### src/rtl/mips32_run_ctrl.sv
// Run controller for a small MIPS32 core: program load into instruction memory,
// pipeline clear, run with watchdog, drain after halt, and halted/done reporting.
module mips32_run_ctrl #(
  parameter int unsigned ADDR_W    = 10,
  parameter int unsigned FLUSH_CYC = 5,
  parameter int unsigned DRAIN_CYC = 4,
  parameter int unsigned WDOG_W    = 16
) (
  input  logic              clk,
  input  logic              rst,
  input  logic              load_req,
  input  logic              start,
  input  logic              ld_valid,
  input  logic [31:0]       ld_data,
  input  logic              ld_last,
  output logic              ld_ready,
  output logic              imem_we,
  output logic [ADDR_W-1:0] imem_addr,
  output logic [31:0]       imem_wdata,
  input  logic              hlt,
  output logic              fetch_en,
  output logic              pipe_en,
  output logic              pipe_flush,
  output logic              pc_clr,
  output logic              busy,
  output logic              done,
  output logic [1:0]        err,
  output logic [ADDR_W:0]   prog_len,
  output logic [WDOG_W-1:0] run_cycles
);

  localparam logic [2:0] S_IDLE   = 3'd0;
  localparam logic [2:0] S_LOAD   = 3'd1;
  localparam logic [2:0] S_CLEAR  = 3'd2;
  localparam logic [2:0] S_RUN    = 3'd3;
  localparam logic [2:0] S_DRAIN  = 3'd4;
  localparam logic [2:0] S_HALTED = 3'd5;

  localparam int unsigned CNT_MAX = (FLUSH_CYC > DRAIN_CYC) ? FLUSH_CYC : DRAIN_CYC;
  localparam int unsigned CNT_W   = $clog2(CNT_MAX + 1);

  localparam logic [ADDR_W:0]   PROG_FULL = {1'b1, {ADDR_W{1'b0}}};
  localparam logic [WDOG_W-1:0] WDOG_MAX  = {WDOG_W{1'b1}};

  logic [2:0]        state_q, state_d;
  logic [CNT_W-1:0]  cnt_q, cnt_d;
  logic [ADDR_W:0]   prog_len_q, prog_len_d;
  logic [WDOG_W-1:0] run_cycles_q, run_cycles_d;
  logic [1:0]        err_q, err_d;
  logic              fetch_en_q, fetch_en_d;
  logic              pipe_en_q, pipe_en_d;
  logic              pipe_flush_q, pipe_flush_d;
  logic              pc_clr_q, pc_clr_d;
  logic              busy_q, busy_d;
  logic              done_q, done_d;

  logic              full;
  logic              hs;
  logic [WDOG_W-1:0] run_inc;

  // Next-state, counters and the combinational load-port strobes
  always_comb begin
    state_d      = state_q;
    cnt_d        = cnt_q;
    prog_len_d   = prog_len_q;
    run_cycles_d = run_cycles_q;
    err_d        = err_q;

    ld_ready   = (state_q == S_LOAD);
    full       = (prog_len_q == PROG_FULL);
    hs         = ld_valid && ld_ready;
    imem_we    = hs && !full;
    imem_addr  = prog_len_q[ADDR_W-1:0];
    imem_wdata = ld_data;
    run_inc    = (run_cycles_q == WDOG_MAX) ? run_cycles_q : run_cycles_q + WDOG_W'(1);

    case (state_q)
      S_IDLE, S_HALTED: begin
        if (load_req) begin
          state_d    = S_LOAD;
          prog_len_d = '0;
        end else if (start) begin
          state_d      = S_CLEAR;
          cnt_d        = '0;
          run_cycles_d = '0;
          err_d[1]     = 1'b0;
        end
      end
      S_LOAD: begin
        if (hs) begin
          if (full) begin
            err_d[0] = 1'b1;
            state_d  = S_IDLE;
          end else begin
            prog_len_d = prog_len_q + (ADDR_W+1)'(1);
            if (ld_last) state_d = S_IDLE;
          end
        end
      end
      S_CLEAR: begin
        if (cnt_q == CNT_W'(FLUSH_CYC - 1)) begin
          state_d = S_RUN;
          cnt_d   = '0;
        end else begin
          cnt_d = cnt_q + CNT_W'(1);
        end
      end
      S_RUN: begin
        run_cycles_d = run_inc;
        // A halt seen on the watchdog's final cycle still gets a normal drain
        if (hlt) begin
          state_d = S_DRAIN;
          cnt_d   = '0;
        end else if (run_inc == WDOG_MAX) begin
          err_d[1] = 1'b1;
          state_d  = S_HALTED;
        end
      end
      S_DRAIN: begin
        run_cycles_d = run_inc;
        if (cnt_q == CNT_W'(DRAIN_CYC - 1)) begin
          state_d = S_HALTED;
          cnt_d   = '0;
        end else begin
          cnt_d = cnt_q + CNT_W'(1);
        end
      end
      default: state_d = S_IDLE;
    endcase

    fetch_en_d   = (state_d == S_RUN);
    pipe_en_d    = (state_d == S_CLEAR) || (state_d == S_RUN) || (state_d == S_DRAIN);
    pipe_flush_d = (state_d == S_CLEAR);
    pc_clr_d     = (state_d == S_CLEAR);
    busy_d       = (state_d != S_IDLE) && (state_d != S_HALTED);
    done_d       = (state_d == S_HALTED);
  end

  always_ff @(posedge clk or posedge rst) begin
    if (rst) begin
      state_q      <= S_IDLE;
      cnt_q        <= '0;
      prog_len_q   <= '0;
      run_cycles_q <= '0;
      err_q        <= '0;
      fetch_en_q   <= 1'b0;
      pipe_en_q    <= 1'b0;
      pipe_flush_q <= 1'b0;
      pc_clr_q     <= 1'b0;
      busy_q       <= 1'b0;
      done_q       <= 1'b0;
    end else begin
      state_q      <= state_d;
      cnt_q        <= cnt_d;
      prog_len_q   <= prog_len_d;
      run_cycles_q <= run_cycles_d;
      err_q        <= err_d;
      fetch_en_q   <= fetch_en_d;
      pipe_en_q    <= pipe_en_d;
      pipe_flush_q <= pipe_flush_d;
      pc_clr_q     <= pc_clr_d;
      busy_q       <= busy_d;
      done_q       <= done_d;
    end
  end

  assign fetch_en   = fetch_en_q;
  assign pipe_en    = pipe_en_q;
  assign pipe_flush = pipe_flush_q;
  assign pc_clr     = pc_clr_q;
  assign busy       = busy_q;
  assign done       = done_q;
  assign err        = err_q;
  assign prog_len   = prog_len_q;
  assign run_cycles = run_cycles_q;

endmodule

### config.mk
export PLATFORM = ihp-sg13g2
export DESIGN_NAME = mips32_run_ctrl
export DESIGN_NICKNAME = d
export VERILOG_FILES = /design/src/rtl/mips32_run_ctrl.sv
export SDC_FILE = /design/constraint.sdc
export NUM_CORES = 1
export LEC_CHECK = 0
export BUFFER_PORTS_ARGS = -buffer_cell sg13g2_buf_2
export CAP_MARGIN = 0
export CORE_ASPECT_RATIO = 1.2
export CORE_MARGIN = 25
export CORE_UTILIZATION = 50
export DETAILED_ROUTE_END_ITERATION = 16
export PLACE_DENSITY_LB_ADDON = 0.25
export REMOVE_ABC_BUFFERS = 1
export SLEW_MARGIN = 10
export SYNTH_ARGS = -nofsm -noshare
export SYNTH_HDL_FRONTEND = slang
export SYNTH_SLANG_ARGS = --single-unit
### constraint.sdc
create_clock -name clk -period 1.5 [get_ports clk]
set_clock_uncertainty 0.05 [all_clocks]
set_input_delay 0 -clock clk [delete_from_list [all_inputs] [get_ports clk]]
set_output_delay 0 -clock clk [all_outputs]
set_load 0.02 [all_outputs]
Word-level counts from Yosys, hierarchy flattened:

Index checks and enable logic that the tools add are counted.

* flip-flop bits (word level): 40
* bits of input ports: 39
* output and inout bits: 79
* logic and storage cells: 85

* add/sub/neg operators: 3
* equal/unequal tests: 23
* muxes and demuxes: 29
* reductions and logical operators: 19

Operators by type and width (count)
* two-way mux 16 bit: 3
* two-way mux 3 bit: 14
* two-way mux 11 bit: 3
* equality test 16 bit, second input constant: 2
* one-hot mux 16 bit (2 select lines): 1
* one-hot mux 11 bit (2 select lines): 1
* adder 16 x 1 -> 16 bit, second input constant: 1
* equality test 3 x 2 -> 1 bit, second input constant: 5
* equality test 3 bit, second input constant: 5
* one-hot mux 3 bit (5 select lines): 1
* != test 2 bit, second input constant: 7
* one-hot mux 3 bit (4 select lines): 1
* adder 11 x 1 -> 11 bit, second input constant: 1
* equality test 11 bit, second input constant: 1
* AND reduction 4 bit: 2
* AND reduction 3 bit: 2
* nonzero test 2 bit: 3
* AND reduction 5 bit: 1
* two-way mux 1 bit: 4
* nonzero test 4 bit: 1
* OR reduction 2 bit: 2
* adder 3 x 1 -> 3 bit, second input constant: 1
* equality test 3 x 1 -> 1 bit, second input constant: 1
* logical AND 1 bit: 3
* other kinds (7): 8

Depth between registers and ports, before layout:

Gate-level depths: netlist (run 1).

* depth after elaboration: 9
* gate-level depth with buffers: 8
* gate-level depth less buffers: 6

Worst setup path after synthesis (run 1):

No wires, ideal clock.

* path kind: register -> register
* from: register run_cycles_q[5], in the netlist run_cycles[5]
* to: register run_cycles_q[9], in the netlist run_cycles[9]
* setup time: 128 ps
* data arrival time: 1088 ps
* required time: 1322 ps
* setup slack: 234 ps
* stages on the path, launching flop included: 8
* buffers on the path: 2
* clock period less this slack: 1266 ps
* path through: dfrbpq_1 -> nand3_1 -> nor4_2 -> and4_1 -> buf_8 -> buf_16 -> o21ai_1 -> o21ai_1

* longest elaborated chain between the ends: 3
* elaborated cells on any way between the ends: 4
* classes of those cells: add/sub (1); eq/ne (1); mux (2)

Ends and longest elaborated chain
* start, declared: line 48 `logic [WDOG_W-1:0] run_cycles_q, run_cycles_d;`
* start signal, assigned: line 156 `run_cycles_q <= run_cycles_d;`
* adder 16 x 1 -> 16 bit / equality test 16 bit (equally long branches): line 75 `run_inc = (run_cycles_q == WDOG_MAX) ? run_cycles_q : run_cycles_q + WDOG_W'(1);`
* two-way mux 16 bit (*): line 75
* one-hot mux 16 bit (2 select lines) (*): line 77 `case (state_q)`

Every way passes the cells marked *; elsewhere a longest branch is shown, timed or not.
A chain may end at the register's enable or synchronous reset.

Worst setup path after layout (run 1):

* from: register run_cycles_q[1], in the netlist run_cycles[1]
* to: register done_q, in the netlist done

* longest elaborated chain between the ends: 7
* elaborated cells on any way between the ends: 8
* classes of those cells: add/sub (1); eq/ne (3); mux (4)

Ends and longest elaborated chain
* adder 16 x 1 -> 16 bit / equality test 16 bit (equally long branches): line 75
* two-way mux 16 bit (*): line 75
* equality test 16 bit (*): line 114 `end else if (run_inc == WDOG_MAX) begin`
* two-way mux 3 bit (*): line 114
* two-way mux 3 bit (*): line 111 `if (hlt) begin`
* one-hot mux 3 bit (5 select lines) (*): line 77
* equality test 3 bit (*): line 136 `done_d = (state_d == S_HALTED);`
* net done_d: line 55 `logic done_q, done_d;`
* end signal, assigned: line 163 `done_q <= done_d;`
* end, declared: line 55

The timed path passes the listed nets; every way through them passes the cells marked *.

==> results of run 1 <==
[state kept, by name, summed over array words and instances (netlist names)]
register,flops
run_cycles,16
fetch_en,1
prog_len,11
done,1
cnt_q,3
err,2
pc_clr,1
busy,1
state_q,3
pipe_en,1
[power groups by stage]
stage	registers, mW	clock network [mW]	logic, mW
global placement	1.86	0	1.20
detailed placement	1.86	0	1.21
finish	1.86	0.469	1.33
floorplan	1.95	0	0.664
global route	1.88	0.524	1.46
CTS	1.85	0.463	1.31
[cell type report]
cell class | instances | area [um2] | share of cell area
sequential | 40 | 1960 | 0.348
timing repair buffer | 123 | 1310 | 0.232
multi-input combinational | 211 | 2090 | 0.371
inverter | 26 | 143 | 0.0254
clock buffer | 9 | 131 | 0.0232
[placed cells by master (no fill, tap or decap), types with 3 or more instances in the layout]
master / count
a22oi_1: 18
nand3_1: 13
dlygate4sd3_1: 34
a221oi_1: 3
nor2_1: 32
and4_1: 4
buf_2: 54
o21ai_1: 40
and2_1: 5
nand2b_1: 10
inv_1: 25
nand3b_1: 3
a21oi_1: 10
dfrbpq_1: 39
buf_1: 34
and3_1: 7
or2_1: 3
nor3_1: 7
nor2b_1: 7
nand2_1: 13
a21o_1: 4
xor2_1: 6
nand4_1: 13
buf_4: 10
mux2_1: 3
nor4_1: 4
[worst max-delay path: cells and delay by family, from the launching register on]
kind | cells | cell delay [ns]
buffers and inverters | 1 | 0.13
AND/OR/NAND/NOR | 2 | 0.38
XOR/XNOR | 1 | 0.11
flip-flops | 1 | 0.24
AO/OA/AOI/OAI | 2 | 0.34
[stage by stage]
| stage | hold WS, ns | util | cell area (um2) | cells | TNS (ns) |
|---|---|---|---|---|---|
| finish | 0.0375 | 0.628 | 5630 | 409 | 0 |
| detailed placement | -0.0497 | 0.548 | 4910 | 364 | 0 |
| global placement | -0.0497 | 0.548 | 4910 | 364 | 0 |
| global route | 0.0443 | 0.628 | 5630 | 409 | 0 |
| CTS | 0.0251 | 0.625 | 5600 | 407 | 0 |
| floorplan | -0.0500 | - | 4180 | 277 | -5.17 |
[per-layer routing]
layer   vias up  track usage  part of all wire
Metal1     1295            -                 -
Metal2     1259        0.234              0.56
Metal3       93        0.111              0.36
Metal4       12       0.0105             0.063
Metal5        -      0.00294            0.0088
[cell families (layout without fill, tap and decap cells)]
family | count (synthesis) | after routing | share of synthesized area
XOR/XNOR | 8 | 8 | 0.0246
buffers and inverters | 84 | 158 | 0.143
flip-flops | 40 | 40 | 0.416
AND/OR/NAND/NOR | 125 | 125 | 0.248
AO/OA/AOI/OAI | 75 | 75 | 0.158
multiplexers | 3 | 3 | 0.0115
[path summary, 6_finish.rpt]
kind                                     from             end  slack, ns  cells after the start
worst max-delay path            run_cycles[1]            done       0.11                      6
worst min-delay path                    start            done       0.04                      4
worst max register to register  run_cycles[1]            done       0.11                      6
worst min register to register         err[0]          err[0]       0.24                      2
max in group asynchronous                 rst  run_cycles[14]       0.81                      4
min in group asynchronous                 rst     prog_len[6]       0.07                      2
[repair_timing]
action | CTS | global route
hold endpoints to repair | 34 | 0
hold buffers | 34 | 0
gates resized for setup | 0 | 2
endpoints found under the setup margin | 0 | 1
setup buffers | 0 | 2
==> results.md, run 1 <==
- #FFs+latches synth: 40
- Pin count of the biggest net entering global routing: 9
- Cells taking the most area after synthesis: dfrbpq_1 42%, o21ai_1 7.7%, buf_1 7.2%
- Wl on Metal2: 7670 um
- Worst hold path type: input port to flip-flop
- Clock period minus final worst setup slack: 1.39 ns
- Worst setup slack before clock tree synthesis: 0.110 ns
- RSZ-0062 raised after global routing: no
- Worst EP arrival: 1.43 ns
- Clock network latency to the later pin of the worst-skew pair: 0.23 ns
- Share of final-layout standard cells stronger than drive strength 1: 0.171
- Number of failing hold endpoints at the final stage: 0
- Routed WL: 13600 um
- Combinational power share: 0.363
- Max-slew headroom: 0.845
- Global-route wire length before repair: 19900 um
- Number of distinct library cells after synthesis: 33
- H-tree level count: 3
- Gr usage total: 0.0854
- Number of instances in the synthesized netlist: 335
- WP data required: 1.54 ns
- Cell area power density: 649 mW/mm2
- Input/output buffers: 53
- Nets@finish: 450
- Power after layout: 3.66 mW
- Well-Tap Cells: 0
- DPL Wire Length: 8300 um
- Type of destination of the critical path: flip-flop
- Internal power: 2.45 mW
- Seq pwr share: 0.508
- Number of optimization iterations in the first detailed-route pass: 4
- Result of the run: finished clean
- DR WL/cell: 33.3 um
- List of cells traversed by the critical path: buf_1 -> nand3_1 -> xnor2_1 -> nand4_1 -> a21o_1 -> a221oi_1
- Sw power: 1.21 mW
- Final Slew Violations: 0
- Number of remaining DRC errors: 0
- Max-fanout violation count: 0
- Most used standard cells in the synthesized netlist: 47 x buf_1, 40 x dfrbpq_1, 40 x o21ai_1
- Drt via density: 6.50
- TritonCTS sink count: 40
- Number of antenna violations at the first check in global routing: 0
- Area share of the leading cell type in the synthesized netlist: 0.416
- TritonCTS clock tree: built
- Metal3 wire length: 4970 um
- Max-cap violations: 0
- Die outline area: 0.0217 mm2
- Initial drt markers: 239
- Antenna Diode Count: 0
- Signed area change from the synthesized netlist to the final layout: 19.5%
- Vias in the first global route: 2619
- Number of fillers in the final layout: 468
- Top FF cell, synth: dfrbpq_1
- Weighted congestion at the end of routability-driven global placement: 0.519
- Remaining global-route overflow: 0
- Net switching fraction of the power: 0.329
- Antenna-violating nets left: 0
- Synthesis warning total: 1
- Path type of the worst setup path: flip-flop to flip-flop
- Least setup slack across all paths after layout: 0.112 ns
- Max frequency: 720 MHz
- Worst IR drop on VDD: 5.49 mV
- Effective utilization at floorplan: 0.526
- Transition time of the tightest slew-check pin: 0.388 ns
- Final number of setup-violating endpoints: 0
- Cell with the largest stage delay on the worst path: dfrbpq_1
- Library cell with the highest instance count after synthesis: buf_1
- Cell row count: 27
- Top-level port count: 118
- Share of synthesized area occupied by flip-flops and latches: 0.416
- Synth Cell Area: 0.00471 mm2
- Clock Path Buffers: 2
- Die Ht: 156 um
- Final worst-path cycle share: 0.926
- Average cell area after synthesis: 14.1 um2
- Total via count after detailed routing: 2659
- Clock buffers created by TritonCTS: 9
- Metal4 wire length: 865 um
- CTS clk-pin slew, worst paths: 0.05 ns
- CTS root buffer: buf_4
- Max Fanout on Critical Path: 6
- Cell taking the most area after synthesis: dfrbpq_1
- Crit-path max cell delay: 0.24 ns
- Placeable core region: 0.00896 mm2
- Startpoint type of the worst setup path: flip-flop
- Overall die width: 139 um
- Leak pwr: 243 nW
- Power share of the clock group: 0.128
(Power assumes the default switching activity.)
==> inputs of run 2 (changes only) <==
--- a/config.mk
+++ b/config.mk
@@ -7,12 +7,10 @@
 export LEC_CHECK = 0
 export BUFFER_PORTS_ARGS = -buffer_cell sg13g2_buf_2
 export CAP_MARGIN = 0
-export CORE_ASPECT_RATIO = 1.2
 export CORE_MARGIN = 25
 export CORE_UTILIZATION = 50
 export DETAILED_ROUTE_END_ITERATION = 16
 export PLACE_DENSITY_LB_ADDON = 0.25
-export REMOVE_ABC_BUFFERS = 1
 export SLEW_MARGIN = 10
 export SYNTH_ARGS = -nofsm -noshare
 export SYNTH_HDL_FRONTEND = slang
==> results.md, run 2 (synthesis results as in run 1) <==
- Share of final-layout standard cells stronger than drive strength 1: 0.179
- Largest register FFs: 16
- Startpoint type of the worst setup path: flip-flop
- Input/output buffers: 53
- Global-route wire length before repair: 17000 um
- Well-Tap Cells: 0
- Setup total negative slack: 0 ns
- Cell area power density: 645 mW/mm2
- RSZ-0062 raised after global routing: no
- Max Fanout on Critical Path: 7
- CTS root buffer: buf_4
- Worst EP arrival: 1.43 ns
- Weighted congestion at the end of routability-driven global placement: 0.523
- TritonCTS clock tree: built
- Worst setup slack before clock tree synthesis: 0.116 ns
- Clock network latency to the later pin of the worst-skew pair: 0.22 ns
- Clock Path Buffers: 2
- Drt via density: 6.08
- DR WL/cell: 27.6 um
- Uppermost layer routed: Metal4
- CTS clk-pin slew, worst paths: 0.05 ns
- Post-cts resize count: 0
- H-tree level count: 3
- WP data required: 1.53 ns
- Signed area change from the synthesized netlist to the final layout: 19.1%
- Die outline area: 0.0216 mm2
- Antenna Diode Count: 0
- Number of antenna violations at the first check in global routing: 0
- Metal4 wire length: 275 um
- Cell count of the worst reg-to-reg path: 6
- Worst hold path type: input port to asynchronous set/reset pin
- Max-cap violations: 0
- Overall die width: 147 um
- Cell area after layout: 0.00562 mm2
- Metal3 wire length: 5470 um
- Placed cell area: 0.00491 mm2
- Pin count of the biggest net entering global routing: 9
- Wl on Metal2: 5510 um
- Cell with the largest stage delay on the worst path: dfrbpq_1
- Max-fanout violation count: 0
- Total via count after detailed routing: 2474
- Vias in the first global route: 2514
- Max-slew headroom: 0.881
- Effective utilization at floorplan: 0.517
- Cell row count: 25
- TritonCTS sink count: 40
- Nets@finish: 448
- Remaining global-route overflow: 0
- Buffers and inverters on the worst path: 1
- Result of the run: finished clean
- Most common cell after layout, fill and taps aside: buf_2
- List of cells traversed by the critical path: nand3_1 -> nor4_2 -> buf_1 -> nand2_1 -> a21o_1 -> a221oi_1
- Cell family with most CP delay: simple AND/OR/NAND/NOR gates
- Placeable core region: 0.00912 mm2
- Initial drt markers: 168
- Transition time of the tightest slew-check pin: 0.299 ns
- Number of fillers in the final layout: 492
- DPL Wire Length: 7320 um
- Max frequency: 713 MHz
- Gr usage total: 0.0701
- Crit-path max cell delay: 0.26 ns
- Clock period minus final worst setup slack: 1.40 ns
- Type of destination of the critical path: flip-flop
- Commonest non-fill, non-tap cells in the layout: 59 x buf_2, 40 x o21ai_1, 40 x dfrbpq_1
- Final Slew Violations: 0
- Non-Filler Instances: 407
- Cells after DPL: 361
- Clock buffers created by TritonCTS: 9
- Number of remaining DRC errors: 0
- Antenna-violating nets left: 0
- Final number of setup-violating endpoints: 0
- Worst IR drop on VDD: 4.51 mV
- Path type of the worst setup path: flip-flop to flip-flop
- Number of failing hold endpoints at the final stage: 0
- Routed WL: 11300 um
- Synth Net Count: 374
- Total number of cells along the worst setup path: 6
- Top-level port count: 118
- Final worst-path cycle share: 0.935
- Die Ht: 147 um
- Least setup slack across all paths after layout: 0.0982 ns
- Leak pwr: 253 nW
- Number of optimization iterations in the first detailed-route pass: 4
[run 2: through the flow]
stage	utilization	hold slack [ns]	power (mW)
after global routing	0.616	0.0100	3.85
after global placement	0.538	-0.0499	3.06
after CTS	0.613	0.00981	3.62
after detailed placement	0.538	-0.0499	3.08
final	0.616	0.0162	3.62
after floorplan	-	0.0414	2.76
[run 2: layer usage]
metal,GRT usage,vias up
Metal1,-,1294
Metal2,0.165,1135
Metal3,0.120,45
Metal4,0,0
Metal5,0,-
[run 2: path summary, 6_finish.rpt]
kind | endpoint | slack [ns] | from
hold / removal | busy | 0.02 | rst
min in group clk | done | 0.05 | start
max in group asynchronous | run_cycles[13] | 0.95 | rst
setup reg to reg | done | 0.1 | run_cycles[5]
hold reg to reg | err[0] | 0.24 | err[0]
setup / recovery | done | 0.1 | run_cycles[5]
[run 2: cell type report]
type	count	area, um2	share of cell area
Sequential cell	40	1960	0.349
Multi-Input combinational cell	211	2080	0.371
Clock buffer	9	131	0.0233
Timing Repair Buffer	121	1300	0.232
Inverter	26	143	0.0255
[run 2: worst reg2reg max path, stage delays in order, from the launching register on]
cell	delay (ns)
dfrbpq_1	0.26
nand3_1	0.17
nor4_2	0.19
buf_1	0.17
nand2_1	0.11
a21o_1	0.16
a221oi_1	0.16
[run 2: timing repair]
item,4_1_cts,5_1_grt
setup endpoints to repair,0,7
setup buffers,0,3
hold buffers,34,0
endpoints found under the hold margin,35,0
[run 2: report_power, final]
group          switching [mW]  internal (mW)  total (mW)
Sequential              0.141           1.71        1.85
Combinational           0.771          0.540        1.31
Clock                   0.236          0.220       0.456
Total                    1.15           2.47        3.62
==> inputs of run 3 (changes only) <==
--- a/config.mk
+++ b/config.mk
@@ -9,6 +9,7 @@
 export CAP_MARGIN = 0
 export CORE_MARGIN = 25
 export CORE_UTILIZATION = 50
+export CTS_BUF_LIST = sg13g2_buf_16
 export DETAILED_ROUTE_END_ITERATION = 16
 export PLACE_DENSITY_LB_ADDON = 0.25
 export SLEW_MARGIN = 10
==> results.md, run 3 (synthesis results as in run 1) <==
- RSZ-0062 raised after global routing: no
- Most common cell after layout, fill and taps aside: buf_2
- Top-level port count: 118
- Max-fanout violation count: 0
- Worst hold path type: input port to flip-flop
- Result of the run: finished clean
- Initial drt markers: 135
- CTS clk-pin slew, worst paths: 0.02 ns
- Antenna-violating nets left: 0
- List of cells traversed by the critical path: nand3_1 -> nor4_2 -> buf_1 -> nand2_1 -> a21o_1 -> a221oi_1
- Antenna Diode Count: 0
- Number of optimization iterations in the first detailed-route pass: 4
- Number of antenna violations at the first check in global routing: 0
- Setup total negative slack: 0 ns
- Clock buffers created by TritonCTS: 9
- Remaining global-route overflow: 0
- Clock period minus final worst setup slack: 1.40 ns
- Path type of the worst setup path: flip-flop to flip-flop
- Clock network latency to the later pin of the worst-skew pair: 0.16 ns
- Type of destination of the critical path: flip-flop
- Cells after DPL: 361
- Input/output buffers: 53
- Post-cts resize count: 0
- Transition time of the tightest slew-check pin: 0.302 ns
- WP data required: 1.47 ns
- Clock Path Buffers: 2
- Non-Filler Instances: 406
- Die outline area: 0.0216 mm2
- Number of failing hold endpoints at the final stage: 0
- Drt via density: 6.04
- Worst IR drop on VDD: 7.41 mV
- DR WL/cell: 27.8 um
- Metal3 wire length: 5460 um
- Share of final-layout standard cells stronger than drive strength 1: 0.180
- Final number of setup-violating endpoints: 0
- Cell area power density: 746 mW/mm2
- Startpoint type of the worst setup path: flip-flop
- Max Fanout on Critical Path: 7
- Crit-path max cell delay: 0.25 ns
- Weighted congestion at the end of routability-driven global placement: 0.523
- Nets@finish: 447
- Leak pwr: 248 nW
- Routed WL: 11300 um
- Number of remaining DRC errors: 0
- Worst EP arrival: 1.37 ns
- Final Slew Violations: 0
- Die Ht: 147 um
- CTS root buffer: buf_16
- Total via count after detailed routing: 2453
- Synth Net Count: 374
- Least setup slack across all paths after layout: 0.0957 ns
- Gr usage total: 0.0697
- Pin count of the biggest net entering global routing: 9
- Overall die width: 147 um
- Placeable core region: 0.00912 mm2
- Wl on Metal2: 5760 um
- Max-slew headroom: 0.880
- Signed area change from the synthesized netlist to the final layout: 24.7%
- TritonCTS sink count: 40
- DPL Wire Length: 7320 um
- Effective utilization at floorplan: 0.517
- H-tree level count: 3
- Vias in the first global route: 2507
- Max frequency: 712 MHz
- Commonest non-fill, non-tap cells in the layout: 59 x buf_2, 40 x o21ai_1, 40 x dfrbpq_1
- Worst setup slack before clock tree synthesis: 0.116 ns
- Max-cap violations: 0
- Well-Tap Cells: 0
- Final worst-path cycle share: 0.936
- TritonCTS clock tree: built
- Global-route wire length before repair: 16900 um
- Metal4 wire length: 72 um
- Largest register FFs: 16
- Cell with the largest stage delay on the worst path: dfrbpq_1
- Cell row count: 25
-- run 3: layout make-up --
type                       instances  area [um2]
clock buffer                       9         408
fill                             464        3240
inverter                          26         143
multi-input combinational        211        2080
sequential                        40        1960
timing repair buffer             120        1280
-- run 3: metrics by stage --
stage,power (mW),hold WS [ns],area (um2),util
after floorplan,2.76,0.0414,4710,-
after global placement,3.06,-0.0499,4910,0.538
after detailed placement,3.08,-0.0499,4910,0.538
after CTS,4.39,0.0363,5850,0.642
after global routing,4.61,0.0498,5880,0.645
final,4.39,0.0537,5880,0.645
-- run 3: critical path, delay by kind of cell, from the launching register on --
kind,cells,cell delay [ns]
AO/OA/AOI/OAI,2,0.32
buffers and inverters,1,0.17
flip-flops,1,0.25
AND/OR/NAND/NOR,3,0.47
-- run 3: where the power goes --
part	internal [mW]	switching, mW
registers	1.72	0.143
clock network	0.870	0.343
logic	0.539	0.772
total	3.13	1.26
-- run 3: final timing paths --
| kind | start | to | cells past startpoint | slack (ns) |
|---|---|---|---|---|
| worst max-delay path | run_cycles[5] | done | 6 | 0.1 |
| worst min-delay path | hlt | state_q[2] | 3 | 0.05 |
| worst max register to register | run_cycles[5] | done | 6 | 0.1 |
| worst min register to register | err[0] | err[0] | 2 | 0.23 |
| max in group asynchronous | rst | run_cycles[13] | 4 | 0.88 |
| min in group asynchronous | rst | run_cycles[2] | 2 | 0.08 |
-- run 3: per-layer routing --
metal   vias to the layer above  global-route usage  part of all wire
Metal1                     1293                   -                 -
Metal2                     1137               0.164              0.51
Metal3                       23               0.120              0.48
Metal4                        0                   0            0.0064
Metal5                        -                   0                 0
-- run 3: timing repair --
item / 4_1_cts / 5_1_grt
endpoints found under the hold margin: 33 / 0
endpoints found under the setup margin: 0 / 5
setup buffers: 0 / 3
hold buffers: 33 / 0
